File: src/rtl/hazard_stall_ctrl_pkg.sv
`default_nettype none
// ============================================================================
// Module   : hazard_stall_ctrl_pkg
// Purpose  : Shared encodings, default timings and the register-hazard
//            compare helper for the pipeline interlock controller.
// Contents : Tuse/Tnew encodings, mult/div latency defaults, source and
//            destination descriptor structs, mult/div kind enum, reg_hit().
// Revision : 1.0 - initial release
// ============================================================================
package hazard_stall_ctrl_pkg;

  // Tuse encoding: cycles until the D instruction consumes the operand.
  localparam logic [1:0] c_TUSE_0    = 2'd0;
  localparam logic [1:0] c_TUSE_1    = 2'd1;
  localparam logic [1:0] c_TUSE_2    = 2'd2;
  localparam logic [1:0] c_TUSE_NONE = 2'd3;   // operand not read

  // Tnew encoding: cycles until the producing instruction's result exists.
  localparam logic [1:0] c_TNEW_0    = 2'd0;
  localparam logic [1:0] c_TNEW_1    = 2'd1;
  localparam logic [1:0] c_TNEW_2    = 2'd2;

  // Default mult/div occupancy, excluding the start cycle.
  localparam int c_MULT_CYCLES_DEF = 5;
  localparam int c_DIV_CYCLES_DEF  = 10;
  localparam int c_CNT_W_DEF       = 4;

  typedef struct packed {
    logic [4:0] addr;
    logic [1:0] tuse;
  } src_req_t;

  typedef struct packed {
    logic [4:0] addr;
    logic [1:0] tnew;
  } dst_req_t;

  typedef enum logic {
    MD_MULT = 1'b0,
    MD_DIV  = 1'b1
  } md_kind_e;

  // A source conflicts with an in-flight destination when the value would
  // still be unavailable by the time D needs it. $0 is hard-wired, so a
  // zero destination can never create a dependency.
  function automatic logic reg_hit(input src_req_t src, input dst_req_t dst);
    return (src.addr == dst.addr) &&
           (dst.addr != 5'd0) &&
           (src.tuse != c_TUSE_NONE) &&
           (src.tuse < dst.tnew);
  endfunction

endpackage
`default_nettype wire

File: src/rtl/hazard_stall_ctrl_md_busy_counter.sv
`default_nettype none
// ============================================================================
// Module   : md_busy_counter
// Purpose  : Tracks occupancy of the multi-cycle mult/div unit.
// Ports    : clk          core clock
//            reset        asynchronous active-low reset
//            i_md_start   mult/div start in E this cycle
//            i_md_is_div  1 = div/divu, 0 = mult/multu
//            o_md_busy    unit occupied (start cycle included)
// Revision : 1.0 - initial release
// ============================================================================
module md_busy_counter
  import hazard_stall_ctrl_pkg::*;
#(
  parameter int MULT_CYCLES = c_MULT_CYCLES_DEF,
  parameter int DIV_CYCLES  = c_DIV_CYCLES_DEF,
  parameter int CNT_W       = c_CNT_W_DEF
) (
  input  logic clk,
  input  logic reset,
  input  logic i_md_start,
  input  logic i_md_is_div,
  output logic o_md_busy
);

  localparam logic [CNT_W-1:0] c_MULT_LOAD = CNT_W'(MULT_CYCLES);
  localparam logic [CNT_W-1:0] c_DIV_LOAD  = CNT_W'(DIV_CYCLES);

  logic [CNT_W-1:0] r_cnt;
  logic [CNT_W-1:0] w_load;
  logic             w_idle;
  md_kind_e         w_kind;

  assign w_kind = md_kind_e'(i_md_is_div);
  assign w_load = (w_kind == MD_DIV) ? c_DIV_LOAD : c_MULT_LOAD;
  assign w_idle = (r_cnt == '0);

  // A start arriving while busy is ignored; the D-stage interlock is what
  // keeps it from happening, so the running operation keeps its timing.
  always_ff @(posedge clk or negedge reset) begin
    if (!reset) begin
      r_cnt <= '0;
    end else if (i_md_start && w_idle) begin
      r_cnt <= w_load;
    end else if (!w_idle) begin
      r_cnt <= r_cnt - 1'b1;
    end
  end

  // The start cycle itself already occupies the unit, hence the OR with
  // i_md_start. Reset masks it so the output is clean before any edge.
  assign o_md_busy = reset & (i_md_start | !w_idle);

endmodule
`default_nettype wire

File: src/rtl/hazard_stall_ctrl.sv
`default_nettype none
// ============================================================================
// Module   : hazard_stall_ctrl
// Purpose  : Pipeline interlock for the 5-stage core. Compares D-stage
//            sources (Tuse) against E/M destinations (Tnew), tracks the
//            mult/div unit and produces the PC/FD hold and DE bubble.
// Ports    : clk, reset (async active-low)
//            D_rs_addr/D_rt_addr, D_tuse_rs/D_tuse_rt, D_md_use  - D stage
//            E_dst_addr/E_tnew, M_dst_addr/M_tnew               - producers
//            E_md_start, E_md_is_div                           - mult/div
//            stall, F_PC_en, FD_en, DE_flush, md_busy          - control
//            stall_cnt                                         - perf count
// Revision : 1.0 - initial release
// ============================================================================
module hazard_stall_ctrl
  import hazard_stall_ctrl_pkg::*;
#(
  parameter int          MULT_CYCLES    = c_MULT_CYCLES_DEF,
  parameter int          DIV_CYCLES     = c_DIV_CYCLES_DEF,
  parameter int          CNT_W          = c_CNT_W_DEF,
  parameter logic [31:0] STALL_CNT_INIT = 32'd0
) (
  input  logic        clk,
  input  logic        reset,
  input  logic [4:0]  D_rs_addr,
  input  logic [4:0]  D_rt_addr,
  input  logic [1:0]  D_tuse_rs,
  input  logic [1:0]  D_tuse_rt,
  input  logic        D_md_use,
  input  logic [4:0]  E_dst_addr,
  input  logic [1:0]  E_tnew,
  input  logic [4:0]  M_dst_addr,
  input  logic [1:0]  M_tnew,
  input  logic        E_md_start,
  input  logic        E_md_is_div,
  output logic        stall,
  output logic        F_PC_en,
  output logic        FD_en,
  output logic        DE_flush,
  output logic        md_busy,
  output logic [31:0] stall_cnt
);

  src_req_t    w_src_rs;
  src_req_t    w_src_rt;
  dst_req_t    w_dst_e;
  dst_req_t    w_dst_m;
  logic [3:0]  w_hit;
  logic        w_md_busy;
  logic        w_md_stall;
  logic        w_stall;
  logic [31:0] r_stall_cnt;

  assign w_src_rs = '{addr: D_rs_addr, tuse: D_tuse_rs};
  assign w_src_rt = '{addr: D_rt_addr, tuse: D_tuse_rt};
  assign w_dst_e  = '{addr: E_dst_addr, tnew: E_tnew};
  assign w_dst_m  = '{addr: M_dst_addr, tnew: M_tnew};

  assign w_hit = {reg_hit(w_src_rs, w_dst_e), reg_hit(w_src_rs, w_dst_m),
                  reg_hit(w_src_rt, w_dst_e), reg_hit(w_src_rt, w_dst_m)};

  md_busy_counter #(
    .MULT_CYCLES (MULT_CYCLES),
    .DIV_CYCLES  (DIV_CYCLES),
    .CNT_W       (CNT_W)
  ) u_md_busy_counter (
    .clk         (clk),
    .reset       (reset),
    .i_md_start  (E_md_start),
    .i_md_is_div (E_md_is_div),
    .o_md_busy   (w_md_busy)
  );

  assign w_md_stall = D_md_use & w_md_busy;

  // Reset masks the interlock so the pipeline enables are released even
  // while the operand inputs are still undefined.
  assign w_stall = reset & ((|w_hit) | w_md_stall);

  assign stall    = w_stall;
  assign F_PC_en  = ~w_stall;
  assign FD_en    = ~w_stall;
  assign DE_flush = w_stall;
  assign md_busy  = w_md_busy;

  // Saturating perf counter: sticks at all-ones rather than wrapping.
  always_ff @(posedge clk or negedge reset) begin
    if (!reset) begin
      r_stall_cnt <= STALL_CNT_INIT;
    end else if (w_stall && (r_stall_cnt != 32'hFFFF_FFFF)) begin
      r_stall_cnt <= r_stall_cnt + 32'd1;
    end
  end

  assign stall_cnt = r_stall_cnt;

endmodule
`default_nettype wire

File: config.mk
export PLATFORM = asap7
export DESIGN_NAME = hazard_stall_ctrl
export DESIGN_NICKNAME = d
export VERILOG_FILES = /design/src/rtl/hazard_stall_ctrl_pkg.sv /design/src/rtl/hazard_stall_ctrl_md_busy_counter.sv /design/src/rtl/hazard_stall_ctrl.sv
export SDC_FILE = /design/constraint.sdc
export NUM_CORES = 1
export LEC_CHECK = 0
export ABC_CLOCK_PERIOD_IN_PS = 498
export BUFFER_PORTS_ARGS = -buffer_cell BUFx2_ASAP7_75t_R
export CAP_MARGIN = 15
export CORE_AREA = 1 1 8.7 9.6
export CORNER = BC
export CTS_CLUSTER_SIZE = 24
export DETAILED_ROUTE_END_ITERATION = 10
export DIE_AREA = 0 0 9.7 10.6
export GPL_TIMING_DRIVEN = 0
export HOLD_SLACK_MARGIN = 6.0
export PLACE_DENSITY = 0.9
export RECOVER_POWER = 25
export SETUP_SLACK_MARGIN = 40.0
export SKIP_LAST_GASP = 1
export SLEW_MARGIN = 20
export SYNTH_ARGS = -nofsm -noshare
export SYNTH_HDL_FRONTEND = slang
export SYNTH_HIERARCHICAL = 1
export SYNTH_MINIMUM_KEEP_SIZE = 0
export SYNTH_SLANG_ARGS = --single-unit
File: constraint.sdc
# times in ps, capacitances in fF
create_clock -name clk -period 498 [get_ports clk]
set_input_delay 49.8 -clock clk [delete_from_list [all_inputs] [get_ports clk]]
set_output_delay 49.8 -clock clk [all_outputs]
set_load 3 [all_outputs]
# Word-level counts from Yosys, hierarchy flattened

Index checks and enable logic that the tools add are counted.

Register bits: 36
Output and inout bits: 37

$add $sub $neg: 2
Magnitude comparators: 4
Equal/unequal tests: 8
Multiplexer cells: 3
Bitwise logic cells: 6
Reductions and logical operators: 19

Operators by type and width:

| cell                                             | count |
|---|---|
| adder 32 x 1 -> 32 bit, second input constant    | 1 |
| inequality test 32 bit, second input constant    | 1 |
| equality test 5 bit                              | 4 |
| logical AND 1 bit                                | 14 |
| 2-to-1 mux 4 bit                                 | 3 |
| nonzero test 5 bit                               | 2 |
| less-than comparator 2 bit                       | 4 |
| inequality test 2 bit, second input constant     | 3 |
| logical NOT 4 bit                                | 1 |
| OR reduction 4 bit                               | 1 |
| subtractor 4 x 1 -> 4 bit, second input constant | 1 |
| bitwise AND 1 bit                                | 3 |
| OR 1 bit                                         | 2 |
| logical NOT 1 bit                                | 1 |
| NOT 1 bit                                        | 1 |

# Depth between registers and ports, before layout

Gate-level depths: netlist of run 1.

Depth in word-level cells: 8
Gate-level depth with buffers: 10
Gate-level depth less buffers: 8

# Cells and area by module

The synthesis of run 1 kept the hierarchy.

Modules (own cells, without submodules):

| module            | times used | cells each | area an instance (sq um) | seq. area each (sq um) |
|---|---|---|---|---|
| hazard_stall_ctrl | 1          | 212        | 31.099                   | 12.131 |
| md_busy_counter   | 1          | 24         | 3.193                    | 1.516 |

# Least setup slack after synthesis of run 1

Ideal clock, no wire load.

Path type: register to output
Start point: register u_md_busy_counter.r_cnt[3]
End point: output port stall
Data arrival time: 222.3 ps
Required time: 448.2 ps
Setup slack: 225.9 ps
Cell stages (with the launch flop): 9
Buffers on the path: 2
Cell sequence: DFFASRHQNx1 > AND3x1 > AND3x1 > NOR2x1 > AO222x2 > NAND2x1 > BUFx6f > INVx1 > BUFx2

Longest elaborated chain between the ends: 7

Ends and longest elaborated chain:

| item                     | line                                    | text |
|---|---|---|
| start: declaration       | hazard_stall_ctrl_md_busy_counter.sv:29 | `logic [CNT_W-1:0] r_cnt;` |
| start signal: assignment | hazard_stall_ctrl_md_busy_counter.sv:44 | `r_cnt <= w_load;` |
| start signal: assignment | hazard_stall_ctrl_md_busy_counter.sv:46 | `r_cnt <= r_cnt - 1'b1;` |
| logical NOT 4 bit        | hazard_stall_ctrl_md_busy_counter.sv:36 | `assign w_idle = (r_cnt == '0);` |
| logical NOT 1 bit        | -                                       |  |
| OR 1 bit                 | hazard_stall_ctrl_md_busy_counter.sv:52 | `assign o_md_busy = reset & (i_md_start \| !w_idle);` |
| bitwise AND 1 bit        | hazard_stall_ctrl_md_busy_counter.sv:52 |  |
| net md_busy              | hazard_stall_ctrl.sv:40                 | `output logic md_busy,` |
| bitwise AND 1 bit        | hazard_stall_ctrl.sv:74                 | `assign w_md_stall = D_md_use & w_md_busy;` |
| OR 1 bit                 | hazard_stall_ctrl.sv:78                 | `assign w_stall = reset & ((\|w_hit) \| w_md_stall);` |
| bitwise AND 1 bit        | hazard_stall_ctrl.sv:78                 |  |
| end: declaration         | hazard_stall_ctrl.sv:36                 | `output logic stall,` |

The timed path passes the listed nets, and every way through them passes these cells.

# Worst setup path after layout of run 1

Start point: register u_md_busy_counter.r_cnt[3]
End point: output port stall

Longest elaborated chain between the ends: 7

Ends and longest elaborated chain:

| item              | line |
|---|---|
| logical NOT 4 bit | hazard_stall_ctrl_md_busy_counter.sv:36 |
| logical NOT 1 bit | - |
| OR 1 bit          | hazard_stall_ctrl_md_busy_counter.sv:52 |
| bitwise AND 1 bit | hazard_stall_ctrl_md_busy_counter.sv:52 |
| bitwise AND 1 bit | hazard_stall_ctrl.sv:74 |
| OR 1 bit          | hazard_stall_ctrl.sv:78 |
| bitwise AND 1 bit | hazard_stall_ctrl.sv:78 |

No other way between the ends.

==> results of run 1 <==
[kinds of logic (layout without fill, tap and decap cells)]
kind of cell / Yosys count / after routing
DFF: 36 / 36
buffers and inverters: 50 / 126
other: 2 / 36
xor gates and xnor gates: 43 / 43
AOI/OAI and AO/OA: 24 / 24
adders and majority gates: 2 / 2
and+or+nand+nor: 79 / 79
[area by class of cell]
type	count	share of cell area
Multi-Input combinational cell	148	0.412
Sequential cell	36	0.315
Inverter	44	0.0444
Tie cell	36	0.0363
Buffer	6	0.0178
Tap cell	62	0.0417
Timing Repair Buffer	69	0.116
Clock buffer	7	0.0165
[sequential cells by signal, indices dropped and copies added, names as in the netlist]
register                 flops
stall_cnt                   32
u_md_busy_counter/r_cnt      4
[synthesized netlist by cell type (5+ instances only)]
library cell / n / share of area
XNOR2x2: 33 / 0.15
DFFASRHQNx1: 36 / 0.40
AND2x2: 7 / 0.018
NAND2x1: 5 / 0.013
INVx1: 44 / 0.056
AO21x1: 5 / 0.013
AOI21x1: 7 / 0.024
OR5x1: 8 / 0.027
OR3x1: 9 / 0.023
AND3x1: 10 / 0.026
XNOR2x1: 10 / 0.051
NOR2x1: 13 / 0.033
OR4x1: 9 / 0.027
[per-layer routing]
metal,track usage,routed length (um),vias up
M5,0.0228,16,0
M4,0.0448,77,26
M1,-,-,947
M6,0,0,0
M3,0.167,323,155
M2,0.153,223,1275
M7,0,0,-
[critical path: stages, from the launching register on]
cell	delay, ps
DFFASRHQNx1	59
AND3x1	26
AND3x1	21
NOR2x1	9
AO222x2	35
NAND2x1	23
BUFx6f	24
INVx1	9
BUFx2	14
BUFx2	16
[path summary, 6_finish.rpt]
check                      cells past startpoint                         end
max                                            9                       stall
min                                            3  u_md_busy_counter/r_cnt[0]
max reg2reg                                    9               stall_cnt[15]
min reg2reg                                    1               stall_cnt[31]
max in group asynchronous                      1  u_md_busy_counter/r_cnt[2]
min in group asynchronous                      1               stall_cnt[31]
[stage by stage]
stage	total power [W]	setup WS, ps	std cells
after floorplan	0.000211	226	270
after global placement	0.000240	186	401
after detailed placement	0.000242	186	401
after CTS	0.000305	170	408
after global routing	0.000313	163	408
final	0.000304	171	408
[power by group through the flow]
stage,Clock [W],Sequential [W],Combinational [W]
4_1_cts,0.0000662,0.000128,0.000111
3_3_place_gp,0,0.000131,0.000109
5_1_grt,0.0000687,0.000130,0.000115
6_report,0.0000651,0.000128,0.000110
2_1_floorplan,0,0.000128,0.0000829
3_5_place_dp,0,0.000131,0.000111
[cell usage in the layout, fill, tap and decap left out, drive strengths merged]
master / Yosys / final
OR2: 2 / 2
NOR3: 2 / 2
AND5: 4 / 4
DFFASRHQN: 36 / 36
OR5: 8 / 8
XNOR2: 43 / 43
INV: 44 / 44
AO222: 1 / 1
OA211: 1 / 1
OA21: 3 / 3
AO21: 5 / 5
NOR2: 13 / 13
AO22: 4 / 4
AND3: 11 / 11
OAI21: 3 / 3
TIEHI: 2 / 36
AND4: 5 / 5
BUF: 6 / 82
AND2: 8 / 8
OR4: 10 / 10
NAND2: 5 / 5
AOI21: 7 / 7
OR3: 11 / 11
MAJ: 2 / 2
==> qor.csv, run 1 <==
metric,value,unit
fmax,3060,MHz
fin_tns_setup,0,ps
postCtsHoldBufs,0,
combPwrFrac,0.363,
fin_skew,2.90,ps
slew_viol_final,0,
timing_hold_violations_final,0,
synth_xor_area_frac,0.205,
worst_slew_pin_slew,120,ps
grt.total_usage,0.0794,
clock_latency,38,ps
synth-async-reset-ratio,1.00,
cts_resized,0,
path_max_fanout,11,
p_seq_frac,0.423,
fin_crit_sh,0.656,
cts.sinks,36,
min-delay-path-class,input pin to flip-flop,
synth_comb_area_leader,simple AND/OR/NAND/NOR gates,
p_sw,0.000104,W
drt_iter0_drc,33,
drcViolationCount,0,
area_growth,26.4,%
endpoint_kind,primary output,
synth_compound_area_frac,0.0795,
grt_max_degree,40,
worstSetupStartpoint,u_md_busy_counter/r_cnt[3],
io_pins,70,
cts_tree,built,
clock_power_share,0.214,
syn_area_per_cell,0.145,sq um
p_int,0.000199,W
rrSetupSlack,243,ps
r2r-start,stall_cnt[0],
root_buffer,BUFx2,
grt_overflow,0,
fillers,324,
gp_congestion,0.546,
numPortBuffers,69,
worstSetupPathType,flip-flop to primary output,
clk_pin_slew_worst_paths,22,ps
wirelength,641,um
status,"complete, no violations",
synth_warnings,33,
grt_pass1_vias,2388,
grt_pass1_wl,1.07,mm
ys.flop_type,DFFASRHQNx1,
critPathRequiredTime,448,ps
syn_inst,236,
min_period,327,ps
cts_buffer_depth,2,
power_density,7010,nW/um^2
ff_latch_area,13.6,sq um
post-route-util,0.675,
power.leakage,25.4,nW
layout-drive-gt1-share,0.405,
relSlewSlack,0.624,
placedInstanceArea,42.6,sq um
drtPass1Iterations,4,
rsz0062_at_grt,no,
cts_inserted_buffers,5,
nNetsFinal,379,
cts_setup_buffers,0,
die-area,103,sq um
diodes,0,
avgViaCountPerCell,5.89,
start_util,0.534,
hpwl,529,um
fp.coreArea,64.2,sq um
cp.arrival,277,ps
whs,31.7,ps
startpoint_type,flip-flop,
worstHoldStart,E_md_is_div,
rows,31,
finalSetupViolCount,0,
wire_per_inst,1.57,um
ir_worst_vdd,0.00143,V
switching_share,0.344,
ys_ff_latch,36,
h-tree-depth,2,
dieHeight,10.6,um
yosys.cell_types.count,33,
drv_cap,0,
multi_input_area,17.9,sq um
yosys.area_share.simple,0.228,
seq_area_frac_synth,0.398,
stdcell_area,43.3,sq um
die_w,9.70,um
synth_area,34.3,sq um
vias,2403,
synth_fa_ha_area_frac,0.00765,
postRouteAntennaNets,0,
(Power assumes the default switching activity.)
==> inputs of run 2 (changes only) <==
- ABC_CLOCK_PERIOD_IN_PS: 498 -> 290
- CORE_AREA: 1 1 8.7 9.6 -> 1 1 9.1 10.1
- DIE_AREA: 0 0 9.7 10.6 -> 0 0 10.1 11.1
- PLACE_DENSITY: 0.9 -> 0.86
- clock period: 498 -> 290 ps (I/O delays scaled with it)
==> qor.csv, run 2 (synthesized netlist as in run 1, its figures left out) <==
metric,value,unit
cts_tree,built,
postRouteAntennaNets,0,
layout_common_cells,"74 x BUFx2, 43 x INVx1, 36 x DFFASRHQNx1, 36 x TIEHIx1, 33 x XNOR2x2",
final_cells,431,
area_growth,33.7,%
p_int,0.000372,W
dieHeight,11.1,um
whs,4.62,ps
fmax,3740,MHz
timing_hold_violations_final,0,
min_period,267,ps
gp_congestion,0.538,
cts_buffer_depth,2,
path_max_fanout,4,
mostFrequentLayoutCell,BUFx2,
grt_pass1_wl,1.13,mm
h-tree-depth,2,
grt_pass1_vias,2531,
io_pins,70,
clk_pin_slew_worst_paths,25,ps
drtPass1Iterations,4,
grt_max_degree,40,
cp.arrival,238,ps
fin_tns_setup,0,ps
grt_overflow,0,
nNetsFinal,397,
endpoint_kind,primary output,
fillers,346,
rows,33,
combPwrFrac,0.440,
layout-drive-gt1-share,0.449,
status,"complete, no violations",
largest_reg_flops,32,
wirelength,692,um
switching_share,0.348,
pre_cts_ws,24.0,ps
finalSetupViolCount,0,
worstSetupStartpoint,u_md_busy_counter/r_cnt[2],
r2r-start,u_md_busy_counter/r_cnt[2],
vias,2547,
avgViaCountPerCell,5.91,
placedCellCount,405,
p_seq_frac,0.367,
start_util,0.478,
fin_skew,4.01,ps
rsz0062_at_grt,yes,
power.leakage,28.0,nW
die-area,112,sq um
worst_slew_pin_slew,142,ps
root_buffer,BUFx2,
diodes,0,
grt.total_usage,0.0780,
drcViolationCount,0,
wire_per_inst,1.61,um
drv_cap,0,
cts_inserted_buffers,5,
fin_crit_sh,0.922,
min-delay-path-class,input pin to asynchronous set/reset pin,
ir_worst_vdd,0.00294,V
slew_viol_final,0,
hpwl,541,um
numPortBuffers,69,
drt_iter0_drc,41,
clock_power_share,0.193,
fin_ws,22.6,ps
p_sw,0.000199,W
critPathRequiredTime,261,ps
worstSetupPathType,flip-flop to primary output,
clock_latency,39,ps
postCtsHoldBufs,0,
relSlewSlack,0.555,
power_density,12500,nW/um^2
die_w,10.1,um
fp.coreArea,71.7,sq um
startpoint_type,flip-flop,
cts.sinks,36,
total_power,0.000571,W
[run 2: area by class of cell]
cell class	count	area (sq um)	share of cell area
sequential	36	13.6	0.298
tap	66	1.92	0.0420
clock inverter	1	0.0875	0.00191
clock buffer	7	0.612	0.0134
inverter	44	1.95	0.0426
tie	36	1.57	0.0344
timing repair buffer	87	7.09	0.155
buffer	6	0.787	0.0172
multi-input combinational	148	18.2	0.396
[run 2: metal layers]
| metal | routed length [um] | track usage | vias to the layer above |
|---|---|---|---|
| M2 | 213 | 0.145 | 1356 |
| M5 | 22 | 0.0222 | 0 |
| M6 | 0 | 0 | 0 |
| M1 | - | - | 983 |
| M3 | 356 | 0.164 | 180 |
| M7 | 0 | 0 | - |
| M4 | 100 | 0.0500 | 28 |
[run 2: final timing paths]
kind,slack (ps),depth (start not counted),end
min in group clk,9,3,u_md_busy_counter/r_cnt[0]
hold / removal,5,1,stall_cnt[4]
hold reg to reg,40,1,stall_cnt[31]
max in group asynchronous,249,1,stall_cnt[22]
setup / recovery,23,9,stall
setup reg to reg,32,9,stall_cnt[21]
[run 2: worst max-delay path: stages (launching register included)]
cell and delay, ps:
DFFASRHQNx1 51, AND3x1 23, AND3x1 21, NOR2x1 10
AO222x2 36, NAND2x2 11, BUFx6f 18, INVx3 5
BUFx3 12, BUFx6f 12
[run 2: power by group through the flow]
stage,registers [W],logic (W),clock network (W)
2_1_floorplan,0.000220,0.000143,0
3_3_place_gp,0.000224,0.000188,0
5_1_grt,0.000211,0.000261,0.000115
3_5_place_dp,0.000225,0.000191,0
6_report,0.000210,0.000252,0.000110
4_1_cts,0.000213,0.000222,0.000110
[run 2: through the flow]
step / cell area [sq um] / util
2_1_floorplan: 35.8 / -
3_3_place_gp: 42.8 / 0.597
3_5_place_dp: 42.8 / 0.597
4_1_cts: 45.0 / 0.628
5_1_grt: 45.8 / 0.639
6_report: 45.8 / 0.639
[run 2: what timing repair did]
item | CTS | global route
setup endpoints to repair | 22 | 32
setup buffers | 9 | 7
resized for setup | 13 | 5
pin swaps | 3 | 0
cloned | 2 | 0
==> inputs of run 3 (changes only) <==
- BUFFER_PORTS_ARGS: -buffer_cell BUFx2_ASAP7_75t_R -> -buffer_cell BUFx4_ASAP7_75t_R
==> qor.csv, run 3 (synthesized netlist as in run 1, its figures left out) <==
metric,value,unit
critPathRequiredTime,261,ps
finalSetupViolCount,0,
cp.arrival,235,ps
final_cells,429,
start_util,0.478,
slew_viol_final,0,
worstSetupPathType,input pin to primary output,
path_cells,BUFx2 -> BUFx2 -> INVx1 -> NOR2x1 -> AO222x2 -> NAND2x2 -> BUFx6f -> INVx3 -> BUFx3 -> BUFx6f,
min-delay-path-class,input pin to flip-flop,
max_stage_delay,43,ps
drt_iter0_drc,49,
mostFrequentLayoutCell,BUFx4,
min_period,264,ps
path_max_fanout,39,
grt_pass1_wl,1.13,mm
rsz0062_at_grt,yes,
fmax,3790,MHz
hold_path_depth,3,
endpoint_kind,primary output,
area_growth,37.6,%
timing_hold_violations_final,0,
wire_per_inst,1.58,um
cts.sinks,36,
fin_crit_sh,0.909,
cts_inserted_buffers,5,
hpwl,544,um
grt_overflow,0,
root_buffer,BUFx2,
worst_slew_pin_slew,141,ps
grt_pass1_vias,2449,
status,"complete, no violations",
power.leakage,30.3,nW
gp_congestion,0.545,
grt.total_usage,0.0781,
avgViaCountPerCell,5.84,
grt_max_degree,40,
ir_worst_vdd,0.00253,V
cts_buffer_depth,2,
min_to,u_md_busy_counter/r_cnt[0],
diodes,0,
total_power,0.000573,W
relSlewSlack,0.560,
layout-drive-gt1-share,0.441,
postRouteAntennaNets,0,
placedCellCount,405,
slowest_stage,BUFx2,
fin_tns_setup,0,ps
pre_cts_ws,33.5,ps
io_pins,70,
fin_ws,26.4,ps
clock_latency,38,ps
worstHoldStart,E_md_is_div,
cts_tree,built,
drv_cap,0,
fin_skew,3.24,ps
ff_latch_area,13.6,sq um
numPortBuffers,69,
clk_pin_slew_worst_paths,23,ps
nNetsFinal,395,
dieHeight,11.1,um
r2r-start,u_md_busy_counter/r_cnt[3],
layout_common_cells,"67 x BUFx4, 43 x INVx1, 36 x DFFASRHQNx1, 36 x TIEHIx1, 33 x XNOR2x2",
largest_reg_flops,32,
rrSetupSlack,36,ps
vias,2505,
die-area,112,sq um
multi_input_area,18.1,sq um
ff2ff_path_depth,11,
wirelength,678,um
drcViolationCount,0,
die_w,10.1,um
power_density,12100,nW/um^2
startpoint_type,input pin,
fillers,375,
reg2reg_to,stall_cnt[20],
drtPass1Iterations,4,
fp.coreArea,71.7,sq um
h-tree-depth,2,
rows,33,
run 3: layout make-up:
class,instances,share of cell area
Inverter,44,0.0414
Clock buffer,8,0.0145
Sequential cell,36,0.289
Multi-Input combinational cell,148,0.383
Tap cell,66,0.0408
Tie cell,36,0.0334
Buffer,6,0.0167
Timing Repair Buffer,85,0.180
run 3: report_power, final:
group          leakage (nW)  internal [W]  total (W)  switching (W)
combinational          25.6      0.000148   0.000258       0.000110
sequential             4.25      0.000187   0.000207      0.0000198
clock                 0.457     0.0000474   0.000107      0.0000597
run 3: worst max-delay path by stage:
stage,startpoint,to,cells past startpoint
3_3_place_gp,u_md_busy_counter/r_cnt[3],stall,9
4_1_cts,u_md_busy_counter/r_cnt[3],stall,9
5_1_grt,reset,stall,10
2_1_floorplan,u_md_busy_counter/r_cnt[3],stall_cnt[14],9
3_5_place_dp,u_md_busy_counter/r_cnt[3],stall,9
6_report,reset,stall,10
run 3: what timing repair did:
| action | CTS | global route |
|---|---|---|
| hold endpoints to repair | 36 | 0 |
| setup buffers | 8 | 5 |
| setup endpoints to repair | 15 | 15 |
| hold buffers | 1 | 0 |
| resized for setup | 7 | 2 |
| pin swaps | 2 | 2 |
| cloned | 0 | 2 |
run 3: routing by layer:
layer / wire length [um] / vias to the layer above / GRT usage
M7: 0 / - / 0
M4: 98 / 26 / 0.0489
M6: 0 / 0 / 0
M1: - / 982 / -
M5: 20 / 0 / 0.0229
M3: 355 / 162 / 0.167
M2: 203 / 1335 / 0.143
run 3: metrics by stage:
step,hold slack (ps),util,cell area (sq um)
4_1_cts,11.7,0.647,46.4
3_5_place_dp,39.6,0.625,44.8
3_3_place_gp,39.1,0.625,44.8
5_1_grt,10.1,0.658,47.2
6_report,12.5,0.658,47.2
2_1_floorplan,12.1,-,35.8
run 3: worst max-delay path: cells and delay by family:
family	cells	cell delay [ps]
AOI/OAI and AO/OA	1	35
and+or+nand+nor	2	25
buffers and inverters	7	124
